<file path="src/rtl/fetch_unit.sv">
// Instruction fetch stage: PC sequencing, single-outstanding imem request tracking,
// and the IF/ID register that feeds decode (bubbles are NOP_INSTR with valid_out=0).
module fetch_unit #(
    parameter logic [31:0] RESET_PC  = 32'h0000_0000,
    parameter logic [31:0] NOP_INSTR = 32'h0000_0013
) (
    input  logic        clk,
    input  logic        rst,
    input  logic [1:0]  fetch_sel,
    input  logic        nop_in,
    input  logic [31:0] branch_target,
    output logic        imem_req,
    output logic [31:0] imem_addr,
    input  logic [31:0] imem_rdata,
    input  logic        imem_valid,
    output logic [31:0] instr_out,
    output logic [31:0] pc_out,
    output logic        valid_out,
    output logic [6:0]  opcode_out
);

    localparam logic [1:0] FETCH_SEL_PC     = 2'b00;
    localparam logic [1:0] FETCH_SEL_BRANCH = 2'b10;

    typedef enum logic [1:0] {
        IDLE = 2'b00,
        WAIT = 2'b01,
        KILL = 2'b10
    } state_t;

    state_t      state;
    state_t      state_next;
    logic [29:0] pc_word;
    logic [29:0] pc_next;
    logic        deliver;
    logic        sel_pc;
    logic        sel_branch;
    logic        unused_bt_lsbs;

    // PC is kept word-aligned by construction, so the low target bits never matter.
    assign unused_bt_lsbs = ^branch_target[1:0];

    assign sel_pc     = (fetch_sel == FETCH_SEL_PC);
    assign sel_branch = (fetch_sel == FETCH_SEL_BRANCH);
    assign imem_req   = (state == IDLE) && sel_pc && !rst;
    assign imem_addr  = {pc_word, 2'b00};
    assign opcode_out = instr_out[6:0];

    always_comb begin
        state_next = state;
        pc_next    = pc_word;
        deliver    = 1'b0;
        case (state)
            IDLE: begin
                if (sel_pc) begin
                    state_next = WAIT;
                end else if (sel_branch) begin
                    pc_next = branch_target[31:2];
                end
            end
            WAIT: begin
                if (sel_branch) begin
                    pc_next    = branch_target[31:2];
                    state_next = imem_valid ? IDLE : KILL;
                end else if (imem_valid) begin
                    pc_next    = pc_word + 30'd1;
                    state_next = IDLE;
                    deliver    = 1'b1;
                end
            end
            KILL: begin
                if (sel_branch) begin
                    pc_next = branch_target[31:2];
                end
                if (imem_valid) begin
                    state_next = IDLE;
                end
            end
            default: begin
                state_next = IDLE;
            end
        endcase
    end

    always_ff @(posedge clk) begin
        if (rst) begin
            state     <= IDLE;
            pc_word   <= RESET_PC[31:2];
            instr_out <= NOP_INSTR;
            pc_out    <= 32'h0000_0000;
            valid_out <= 1'b0;
        end else begin
            state   <= state_next;
            pc_word <= pc_next;
            // A squashed word still advances the PC but leaves pc_out on the last real instruction.
            if (deliver && !nop_in) begin
                instr_out <= imem_rdata;
                pc_out    <= {pc_word, 2'b00};
                valid_out <= 1'b1;
            end else begin
                instr_out <= NOP_INSTR;
                valid_out <= 1'b0;
            end
        end
    end

endmodule

</file>
<file path="config.mk">
export PLATFORM = asap7
export DESIGN_NAME = fetch_unit
export DESIGN_NICKNAME = d
export VERILOG_FILES = /design/src/rtl/fetch_unit.sv
export SDC_FILE = /design/constraint.sdc
export NUM_CORES = 1
export LEC_CHECK = 0
export BUFFER_PORTS_ARGS = -buffer_cell BUFx2_ASAP7_75t_R
export CORE_AREA = 2 2 16 16.2
export CORNER = TC
export CTS_BUF_LIST = BUFx2_ASAP7_75t_R BUFx4_ASAP7_75t_R BUFx8_ASAP7_75t_R
export DETAILED_ROUTE_END_ITERATION = 10
export DIE_AREA = 0 0 18 18.2
export PLACE_DENSITY = 0.59
export SYNTH_ARGS = -nofsm -noshare
export SYNTH_HDL_FRONTEND = slang
export SYNTH_SLANG_ARGS = --single-unit
</file>
<file path="constraint.sdc">
# times in ps, capacitances in fF
create_clock -name clk -period 390 [get_ports clk]
set_input_delay 39 -clock clk [delete_from_list [all_inputs] [get_ports clk]]
set_output_delay 39 -clock clk [all_outputs]
set_load 5 [all_outputs]
</file>
Word-level counts from Yosys, hierarchy flattened:

Index checks and enable logic that the tools add are counted.

* bits in registers: 95
* input bits: 70
* output and inout port bits: 105

* add/subtract/negate cells: 1
* eq/ne operators: 6
* muxes and demuxes: 14
* bitwise operators: 1
* reduce and logical (&&, ||, !) cells: 10

Operators with widths (number)
* 2-to-1 mux 30 bit: 4
* case mux 30 bit (3 select lines): 1
* adder 30 x 1 -> 30 bit, second input constant: 1
* 2-to-1 mux 2 bit: 4
* case mux 2 bit (3 select lines): 1
* equality test 2 bit, second input constant: 2
* logical NOT 2 bit: 2
* 2-to-1 mux 1 bit: 4
* != test 2 bit, second input constant: 2
* logical AND 1 bit: 3
* != test 3 bit, second input constant: 1
* AND reduction 3 bit: 1
* nonzero test 3 bit: 1
* equality test 2 x 1 -> 1 bit, second input constant: 1
* logical NOT 1 bit: 2
* OR reduction 2 bit: 1
* NOT 1 bit: 1

Logic depth before layout (Yosys ltp):

Gate-level depths: netlist of run 1.

* word-level depth: 6
* mapped depth: 8

Worst setup path before layout of run 1:

No wires, ideal clock.

* path type: reg-to-reg
* start point: register pc_word[8]
* end point: register pc_word[18]
* arrival time: 268.0 ps
* data required time: 368.5 ps
* slack: 100.5 ps
* cell stages (with the launch flop): 6
* buffers on the path: 0
* period minus slack after synthesis: 289.5 ps
* cells stage by stage: DFFHQNx1 > OR5x1 > OR2x6 > OR5x1 > OA211x2 > AOI211x1

* cells in the longest elaborated chain, start to end: 4

Ends and longest elaborated chain
* start, declared: line 33 `logic [29:0] pc_word;`
* start signal, assigned: line 88 `pc_word <= RESET_PC[31:2];`
* start signal, assigned: line 94 `pc_word <= pc_next;`
* adder 30 x 1 -> 30 bit: line 66 `pc_next = pc_word + 30'd1;`
* 2-to-1 mux 30 bit: line 65 `end else if (imem_valid) begin`
* 2-to-1 mux 30 bit: line 62 `if (sel_branch) begin`
* case mux 30 bit (3 select lines): line 53 `case (state)`

Every way passes these cells. The select of a mux whose other input is x is not followed.
A chain may end at the register's enable or synchronous reset.

Worst setup path in the final report of run 1:

* start point: register pc_word[2]
* end point: register pc_word[24]

Same word-level chain as after synthesis.

==> results.json, run 1 <==
{
  "hold_violations": 0,
  "area_growth_pct": 28.4,
  "syn_area_sq_um": 67.4,
  "grt_overflow": 0,
  "place_ws_ps": 57.4,
  "worstMarginPinSlew_ps": 153,
  "numCtsBuffers": 9,
  "cp-endpoint": "pc_word[24]",
  "synth_area_per_cell_sq_um": 0.121,
  "port_buffers": 168,
  "via_count": 5696,
  "start_util": 0.345,
  "grt_max_degree": 47,
  "reg2reg_depth": 5,
  "fmax_mhz": 2990,
  "nets": 830,
  "yosysWarnings": 1,
  "whs_ps": 4.48,
  "hpwl_mm": 1.40,
  "hold_path_class": "primary input to register",
  "leakagePower_nw": 78.0,
  "rsz0062_at_grt": "no",
  "finalMaxSlewViolations": 0,
  "fin_skew_ps": 5.17,
  "final_common_cell": "BUFx2",
  "synth_area_leaders": "DFFHQNx1, OA211x2, INVx1",
  "synth_cell_type_count": 32,
  "dp_cells": 788,
  "stdcell_count": 869,
  "cts_setup_buffers": 0,
  "status": "finished clean",
  "period_needed_ps": 335,
  "required_ps": 446,
  "finish.utilization": 0.443,
  "dieArea_sq_um": 328,
  "finalSetupViolCount": 0,
  "power_density_nw_per_um2": 7000,
  "path_class": "register to register",
  "path_clk_slew_ps": 32,
  "ys_seq_area_frac": 0.411,
  "r2r-end": "pc_word[24]",
  "gp_congestion": 0.550,
  "track_usage": 0.0673,
  "drtPass1Iterations": 4,
  "drv_cap": 0,
  "avgViaCountPerCell": 6.55,
  "crit_arrival_ps": 391,
  "n_antenna_cell": 0,
  "startpoint": "pc_word[2]",
  "synth_top_area_cell": "DFFHQNx1",
  "multi_input_area_sq_um": 30.9,
  "drtIter0Drc": 80,
  "path_max_fanout": 9,
  "synth_ff_type": "DFFHQNx1",
  "synth_top_area_share": 0.411,
  "core_sq_um": 196,
  "ys_ff_latch": 95,
  "final_cell_mix": "BUFx2, INVx1, DFFHQNx1, NAND2x1, OA211x2",
  "clkSinkCount": 95,
  "seqCellArea_sq_um": 27.7,
  "layout-drive-gt1-share": 0.444,
  "routed_wl_mm": 1.89,
  "die_y_um": 18.2,
  "async_reset_ff_frac": 0,
  "die_w_um": 18,
  "wl_per_cell_um": 2.17,
  "io_pins": 175,
  "cts_tree": "done",
  "cts_root_buffer": "BUFx4",
  "vdd_drop_max_v": 0.00175,
  "syn_inst": 558,
  "drc": 0,
  "post-route-period-util": 0.859,
  "htree_levels": 3,
  "max_slew_margin": 0.523,
  "placementRows": 52,
  "reg2reg_from": "pc_word[2]",
  "fin_tns_setup_ps": 0,
  "setup_slack_ps": 55.2,
  "insertion_delay_ps": 68,
  "drtAntennaViolNets": 0,
  "startpoint_type": "register",
  "r2r_slack_ps": 55,
  "cts.path.max_buffers": 2,
  "grt_pass1_vias": 5395,
  "critPathCaptureType": "register",
  "grt_pass1_wl_mm": 2.80,
  "fillers": 1014
}
==> cell usage after synthesis, types with 4 or more instances <==
cell        n
AND2x2      8
AND3x1     38
AND5x1      5
AO21x1     31
AO32x1      5
AOI211x1    4
AOI21x1    12
BUFx2      50
DFFHQNx1   95
INVx1     106
NAND2x1    49
NOR2x1      6
OA211x2    40
OA21x2     19
OAI21x1     9
OR2x2       9
OR3x1      21
OR4x1      24
OR5x1       6
==> sequential cells by signal, indices dropped and copies added (netlist names) <==
register and count:
state 2, pc_word 30, pc_out 30, instr_out 32, valid_out 1
==> repair_timing <==
action / 4_1_cts / 5_1_grt
gates resized for setup: 0 / 0
endpoints found under the hold margin: 35 / 1
hold buffers: 64 / 1
==> how the worst min path moves through the flow <==
| stage | start | to | slack, ps | cells after the start |
|---|---|---|---|---|
| detailed placement | imem_rdata[2] | instr_out[2] | 59 | 2 |
| CTS | branch_target[18] | pc_word[16] | 0.6 | 3 |
| finish | branch_target[19] | pc_word[17] | 4 | 4 |
| global placement | imem_rdata[7] | instr_out[7] | 59 | 2 |
| floorplan | imem_rdata[10] | instr_out[10] | 42 | 1 |
| global route | branch_target[19] | pc_word[17] | 0.7 | 4 |
==> cells by family after synthesis <==
| kind of cell | share of synthesized area |
|---|---|
| simple gates | 0.238 |
| buf+inv | 0.130 |
| compound gates | 0.220 |
| flops | 0.411 |
| other cells | 0.000649 |
==> critical path, cell delays in order (launching register included) <==
cell and delay, ps:
DFFHQNx1 81, OR4x1 77, NOR2x1 40, AND3x1 47, AND5x1 46, OA31x2 28
==> stage by stage <==
step / instance area (sq um) / power, W
final: 86.6 / 0.000607
after global routing: 86.6 / 0.000624
after CTS: 86.6 / 0.000611
after detailed placement: 79.6 / 0.000437
after global placement: 79.6 / 0.000437
after floorplan: 67.6 / 0.000408
==> area by class of cell <==
cell class,instances,area share
sequential,95,0.320
inverter,106,0.0537
tap,104,0.0350
tie,4,0.00202
clock buffer,9,0.0106
multi-input combinational,302,0.357
clock inverter,7,0.0162
timing repair buffer,242,0.206
==> power breakdown <==
part | total, W | internal (W) | switching [W]
Sequential | 0.000316 | 0.000301 | 0.0000145
Clock | 0.000171 | 0.0000547 | 0.000117
Combinational | 0.000119 | 0.0000528 | 0.0000665
Total | 0.000607 | 0.000409 | 0.000198
==> per-layer routing <==
layer | global-route usage | wire length (um) | vias up
M1 | - | - | 2259
M2 | 0.133 | 682 | 2923
M3 | 0.130 | 849 | 378
M4 | 0.0281 | 173 | 136
M5 | 0.0399 | 181 | 0
M6 | 0 | 0 | 0
M7 | 0 | 0 | -
Power figures use the tool's default switching activity.
==> run 2, diff against run 1 <==
--- a/config.mk
+++ b/config.mk
@@ -9,6 +9,7 @@
 export CORE_AREA = 2 2 16 16.2
 export CORNER = TC
 export CTS_BUF_LIST = BUFx2_ASAP7_75t_R BUFx4_ASAP7_75t_R BUFx8_ASAP7_75t_R
+export CTS_CLUSTER_SIZE = 8
 export DETAILED_ROUTE_END_ITERATION = 10
 export DIE_AREA = 0 0 18 18.2
 export PLACE_DENSITY = 0.59
==> constraint.sdc (replaced) <==
# times in ps, capacitances in fF
create_clock -name clk -period 343 [get_ports clk]
set_input_delay 34.3 -clock clk [delete_from_list [all_inputs] [get_ports clk]]
set_output_delay 34.3 -clock clk [all_outputs]
set_load 5 [all_outputs]
==> run 2 against run 1 <==
Register-to-register slack got worse by 14 ps. First-iteration DRC count increased by 59%. Final cell count increased by 2.5%.
==> results.json, run 2 (synthesis results as in run 1) <==
{
  "r2r-end": "pc_word[18]",
  "crit_chain": "OR4x1 -> OR2x6 -> OR5x1 -> OA211x2 -> AOI211x1",
  "grt_max_degree": 47,
  "clkSinkCount": 95,
  "fillers": 995,
  "track_usage": 0.0678,
  "rsz0062_at_grt": "no",
  "path_clk_slew_ps": 32,
  "seqCellArea_sq_um": 27.7,
  "power_density_nw_per_um2": 7870,
  "postCtsResizedCells": 0,
  "hold_end": "pc_word[3]",
  "start_util": 0.345,
  "via_count": 5809,
  "avgViaCountPerCell": 6.52,
  "setup_slack_ps": 41.6,
  "cts_setup_buffers": 0,
  "routed_wl_mm": 1.88,
  "final_common_cell": "BUFx2",
  "largest_reg_flops": 32,
  "worstMarginPinSlew_ps": 121,
  "startpoint_type": "register",
  "status": "finished clean",
  "io_pins": 175,
  "grt_overflow": 0,
  "multi_input_area_sq_um": 30.9,
  "cts_tree": "done",
  "drc": 0,
  "crit_buf_inv": 0,
  "stdcell_count": 891,
  "drtAntennaViolNets": 0,
  "leakagePower_nw": 81.4,
  "core_sq_um": 196,
  "place_ws_ps": 44.0,
  "ctsHoldBuffers": 69,
  "cpPeakStageDelay_ps": 72,
  "grt_pass1_vias": 5516,
  "cp.depth": 5,
  "whs_ps": 3.10,
  "reg_top3": "instr_out x32, pc_out x30, pc_word x30",
  "critPathCaptureType": "register",
  "required_ps": 397,
  "r2r_slack_ps": 42,
  "fin_skew_ps": 4.87,
  "max_slew_margin": 0.622,
  "htree_levels": 3,
  "regMostFlops": "instr_out",
  "dp_cells": 804,
  "finalMaxSlewViolations": 0,
  "hpwl_mm": 1.43,
  "crit_arrival_ps": 356,
  "drtIter0Drc": 127,
  "placementRows": 52,
  "hold_path_class": "primary input to register",
  "grt_pass1_wl_mm": 2.84,
  "dieArea_sq_um": 328,
  "numCtsBuffers": 9,
  "wl_per_cell_um": 2.11,
  "cts_root_buffer": "BUFx4",
  "die_y_um": 18.2,
  "gp_congestion": 0.552,
  "crit_family": "simple AND/OR/NAND/NOR gates",
  "drtPass1Iterations": 4,
  "reg2reg_from": "pc_word[3]",
  "fmax_mhz": 3320,
  "port_buffers": 168,
  "hold_violations": 0,
  "crit_path_top_delay_cell": "OR4x1",
  "finalSetupViolCount": 0,
  "reg2reg_depth": 5,
  "nets": 852,
  "path_class": "register to register",
  "insertion_delay_ps": 68,
  "post-route-period-util": 0.879,
  "fin_tns_setup_ps": 0,
  "vdd_drop_max_v": 0.00251,
  "drv_cap": 0,
  "design_area_sq_um": 88.6,
  "period_needed_ps": 301,
  "area_growth_pct": 31.4,
  "whs_path_depth": 4,
  "placed_cell_area_sq_um": 81.2,
  "final_cell_mix": "BUFx2, INVx1, DFFHQNx1, NAND2x1, OA211x2",
  "cts.path.max_buffers": 2,
  "min_from": "branch_target[5]",
  "layout-drive-gt1-share": 0.460,
  "die_w_um": 18,
  "n_antenna_cell": 0,
  "path_max_fanout": 9
}
==> run 2: cell types whose count changed in the layout (fill, tap and decap cells not counted), sizes merged <==
cell and delta:
BUF +22
==> run 2: power by group <==
group | switching, W | total, W | internal [W]
clock network | 0.000133 | 0.000195 | 0.0000620
registers | 0.0000102 | 0.000353 | 0.000343
logic | 0.0000833 | 0.000149 | 0.0000657
total | 0.000227 | 0.000697 | 0.000470
==> run 2: layout make-up <==
| type | instances | area share |
|---|---|---|
| repair buffers | 264 | 0.224 |
| clock buffers | 9 | 0.0104 |
| inverters | 106 | 0.0525 |
| tie cells | 4 | 0.00197 |
| well taps | 104 | 0.0342 |
| clock inverters | 7 | 0.0158 |
| multi-input cells | 302 | 0.349 |
| flip-flops and latches | 95 | 0.313 |
==> run 2: worst register-to-register path, stage delays in order, from the launching register on <==
cell,delay (ps)
DFFHQNx1,58
OR4x1,72
OR2x6,47
OR5x1,57
OA211x2,38
AOI211x1,15
==> run 2: how the worst max path moves through the flow <==
stage,to,start
after CTS,pc_word[18],pc_word[3]
after floorplan,pc_word[18],pc_word[8]
after global routing,pc_word[18],pc_word[3]
after global placement,pc_word[18],pc_word[3]
after detailed placement,pc_word[18],pc_word[3]
final,pc_word[18],pc_word[3]
==> run 2: layer usage <==
metal  routed length, um  share of wire  track usage
M2                   691           0.37        0.138
M7                     0              0            0
M4                   173          0.092       0.0260
M3                   855           0.45        0.132
M6                     0              0            0
M5                   163          0.087       0.0359
==> run 2: metrics by stage <==
stage / utilization / power [W]
detailed placement: 0.415 / 0.000504
floorplan: - / 0.000464
CTS: 0.452 / 0.000702
global placement: 0.415 / 0.000503
finish: 0.453 / 0.000697
global route: 0.453 / 0.000717
==> run 3, diff against run 2 <==
==> config.mk (replaced) <==
export PLATFORM = asap7
export DESIGN_NAME = fetch_unit
export DESIGN_NICKNAME = d
export VERILOG_FILES = /design/src/rtl/fetch_unit.sv
export SDC_FILE = /design/constraint.sdc
export NUM_CORES = 1
export LEC_CHECK = 0
export CORE_AREA = 2 2 16 16.2
export CORNER = TC
export CTS_BUF_LIST = BUFx2_ASAP7_75t_R BUFx4_ASAP7_75t_R BUFx8_ASAP7_75t_R
export CTS_CLUSTER_SIZE = 8
export DETAILED_ROUTE_END_ITERATION = 10
export DIE_AREA = 0 0 18 18.2
export DONT_BUFFER_PORTS = 1
export PLACE_DENSITY = 0.51
export SYNTH_ARGS = -nofsm -noshare
export SYNTH_HDL_FRONTEND = slang
export SYNTH_SLANG_ARGS = --single-unit
==> run 3 against run 2 <==
Clock power is essentially flat. Global-route usage about the same. Via count fell by 6.9%. Maximum frequency up 1.5%. Utilization fell by 3.7 points. Final cell count down 11%. Critical path type unchanged. Highest routed layer unchanged.
==> results.json, run 3 (synthesis results as in run 1) <==
{
  "start_util": 0.345,
  "path_clk_slew_ps": 33,
  "fin_skew_ps": 5.39,
  "leakagePower_nw": 72.1,
  "fin_tns_setup_ps": 0,
  "reg_top3": "instr_out x32, pc_out x30, pc_word x30",
  "fmax_mhz": 3370,
  "via_count": 5411,
  "crit_chain": "OR4x1 -> OR3x1 -> OR5x1 -> OA211x2 -> OA21x2",
  "finalSetupViolCount": 0,
  "startpoint_type": "register",
  "crit_path_top_delay_cell": "DFFHQNx1",
  "dieArea_sq_um": 328,
  "avgViaCountPerCell": 6.84,
  "regMostFlops": "instr_out",
  "die_y_um": 18.2,
  "post-route-period-util": 0.865,
  "gp_congestion": 0.561,
  "path_max_fanout": 8,
  "die_w_um": 18,
  "cts.path.max_buffers": 2,
  "status": "finished clean",
  "drtIter0Drc": 82,
  "placementRows": 52,
  "critPathCaptureType": "register",
  "crit_buf_inv": 0,
  "track_usage": 0.0680,
  "max_slew_margin": 0.545,
  "vdd_drop_max_v": 0.00228,
  "setup_slack_ps": 46.1,
  "drc": 0,
  "largest_reg_flops": 32,
  "placed_cell_area_sq_um": 69.2,
  "io_pins": 175,
  "hold_violations": 0,
  "numCtsBuffers": 9,
  "htree_levels": 3,
  "grt_pass1_vias": 5053,
  "design_area_sq_um": 81.5,
  "power_density_nw_per_um2": 8330,
  "hold_path_class": "primary input to register",
  "required_ps": 409,
  "hpwl_mm": 1.35,
  "period_needed_ps": 297,
  "cts_tree": "done",
  "clkSinkCount": 95,
  "path_class": "register to register",
  "drtAntennaViolNets": 0,
  "grt_pass1_wl_mm": 2.79,
  "rsz0062_at_grt": "no",
  "cts_setup_buffers": 0,
  "layout-drive-gt1-share": 0.381,
  "port_buffers": 0,
  "grt_overflow": 0,
  "cts_root_buffer": "BUFx4",
  "drtPass1Iterations": 3,
  "final_cell_mix": "BUFx2, INVx1, DFFHQNx1, NAND2x1, OA211x2",
  "n_antenna_cell": 0,
  "final_common_cell": "BUFx2",
  "cpPeakStageDelay_ps": 84,
  "wl_per_cell_um": 2.42,
  "nets": 752,
  "crit_family": "simple AND/OR/NAND/NOR gates",
  "area_growth_pct": 20.8,
  "core_sq_um": 196,
  "insertion_delay_ps": 68,
  "drv_cap": 0,
  "crit_arrival_ps": 363,
  "routed_wl_mm": 1.92,
  "grt_max_degree": 53,
  "worstMarginPinSlew_ps": 146,
  "finalMaxSlewViolations": 0,
  "place_ws_ps": 52.0
}
run 3: cell count changes in the layout (fill, tap and decap cells not counted):
cell    delta
BUFx3      +2
INVx6      -1
INVx4      -1
INVx5      +2
BUFx6f     +1
BUFx2    -103
run 3: cell type report:
cell class / count / area (sq um)
Tie cell: 4 / 0.175
Fill cell: 944 / 114
Multi-Input combinational cell: 302 / 30.9
Clock buffer: 9 / 0.919
Tap cell: 104 / 3.03
Inverter: 106 / 4.65
Timing Repair Buffer: 164 / 12.7
Sequential cell: 95 / 27.7
Clock inverter: 7 / 1.40
run 3: stage by stage:
stage	total power (W)	hold WS, ps	std cells	utilization
2_1_floorplan	0.000464	36.9	561	-
5_1_grt	0.000700	0.699	791	0.416
6_report	0.000679	3.76	791	0.416
4_1_cts	0.000683	-1.99	787	0.415
3_5_place_dp	0.000477	37.2	639	0.354
3_3_place_gp	0.000476	37.0	639	0.354
run 3: layer usage:
layer / share of wire / wire, um / vias to the layer above / GRT usage
M1: - / - / 2103 / -
M2: 0.37 / 714 / 2845 / 0.135
M3: 0.43 / 825 / 345 / 0.129
M4: 0.11 / 215 / 118 / 0.0382
M5: 0.084 / 161 / 0 / 0.0328
M6: 0 / 0 / 0 / 0
M7: 0 / 0 / - / 0
run 3: path summary, 6_finish.rpt:
path                     from     endpoint  slack [ps]  depth (start not counted)
min reg2reg       pc_word[27]  pc_word[27]          72                          1
min          branch_target[6]   pc_word[4]           4                          4
max reg2reg       pc_word[15]  pc_word[26]          46                          5
max               pc_word[15]  pc_word[26]          46                          5
run 3: what timing repair did:
item,CTS,global route
resized for setup,0,0
hold buffers,132,4
hold endpoints to repair,58,4
run 3: power by group:
group          internal (W)  leakage [nW]  switching (W)  total (W)
logic             0.0000530          49.0      0.0000789   0.000132
registers          0.000343          21.0      0.0000111   0.000354
clock network     0.0000622          2.05       0.000131   0.000193
run 3: tightest hold or removal path, cell delays in order:
cell and delay, ps:
BUFx2 16, NAND2x1 10, AO21x1 19, AOI21x1 9
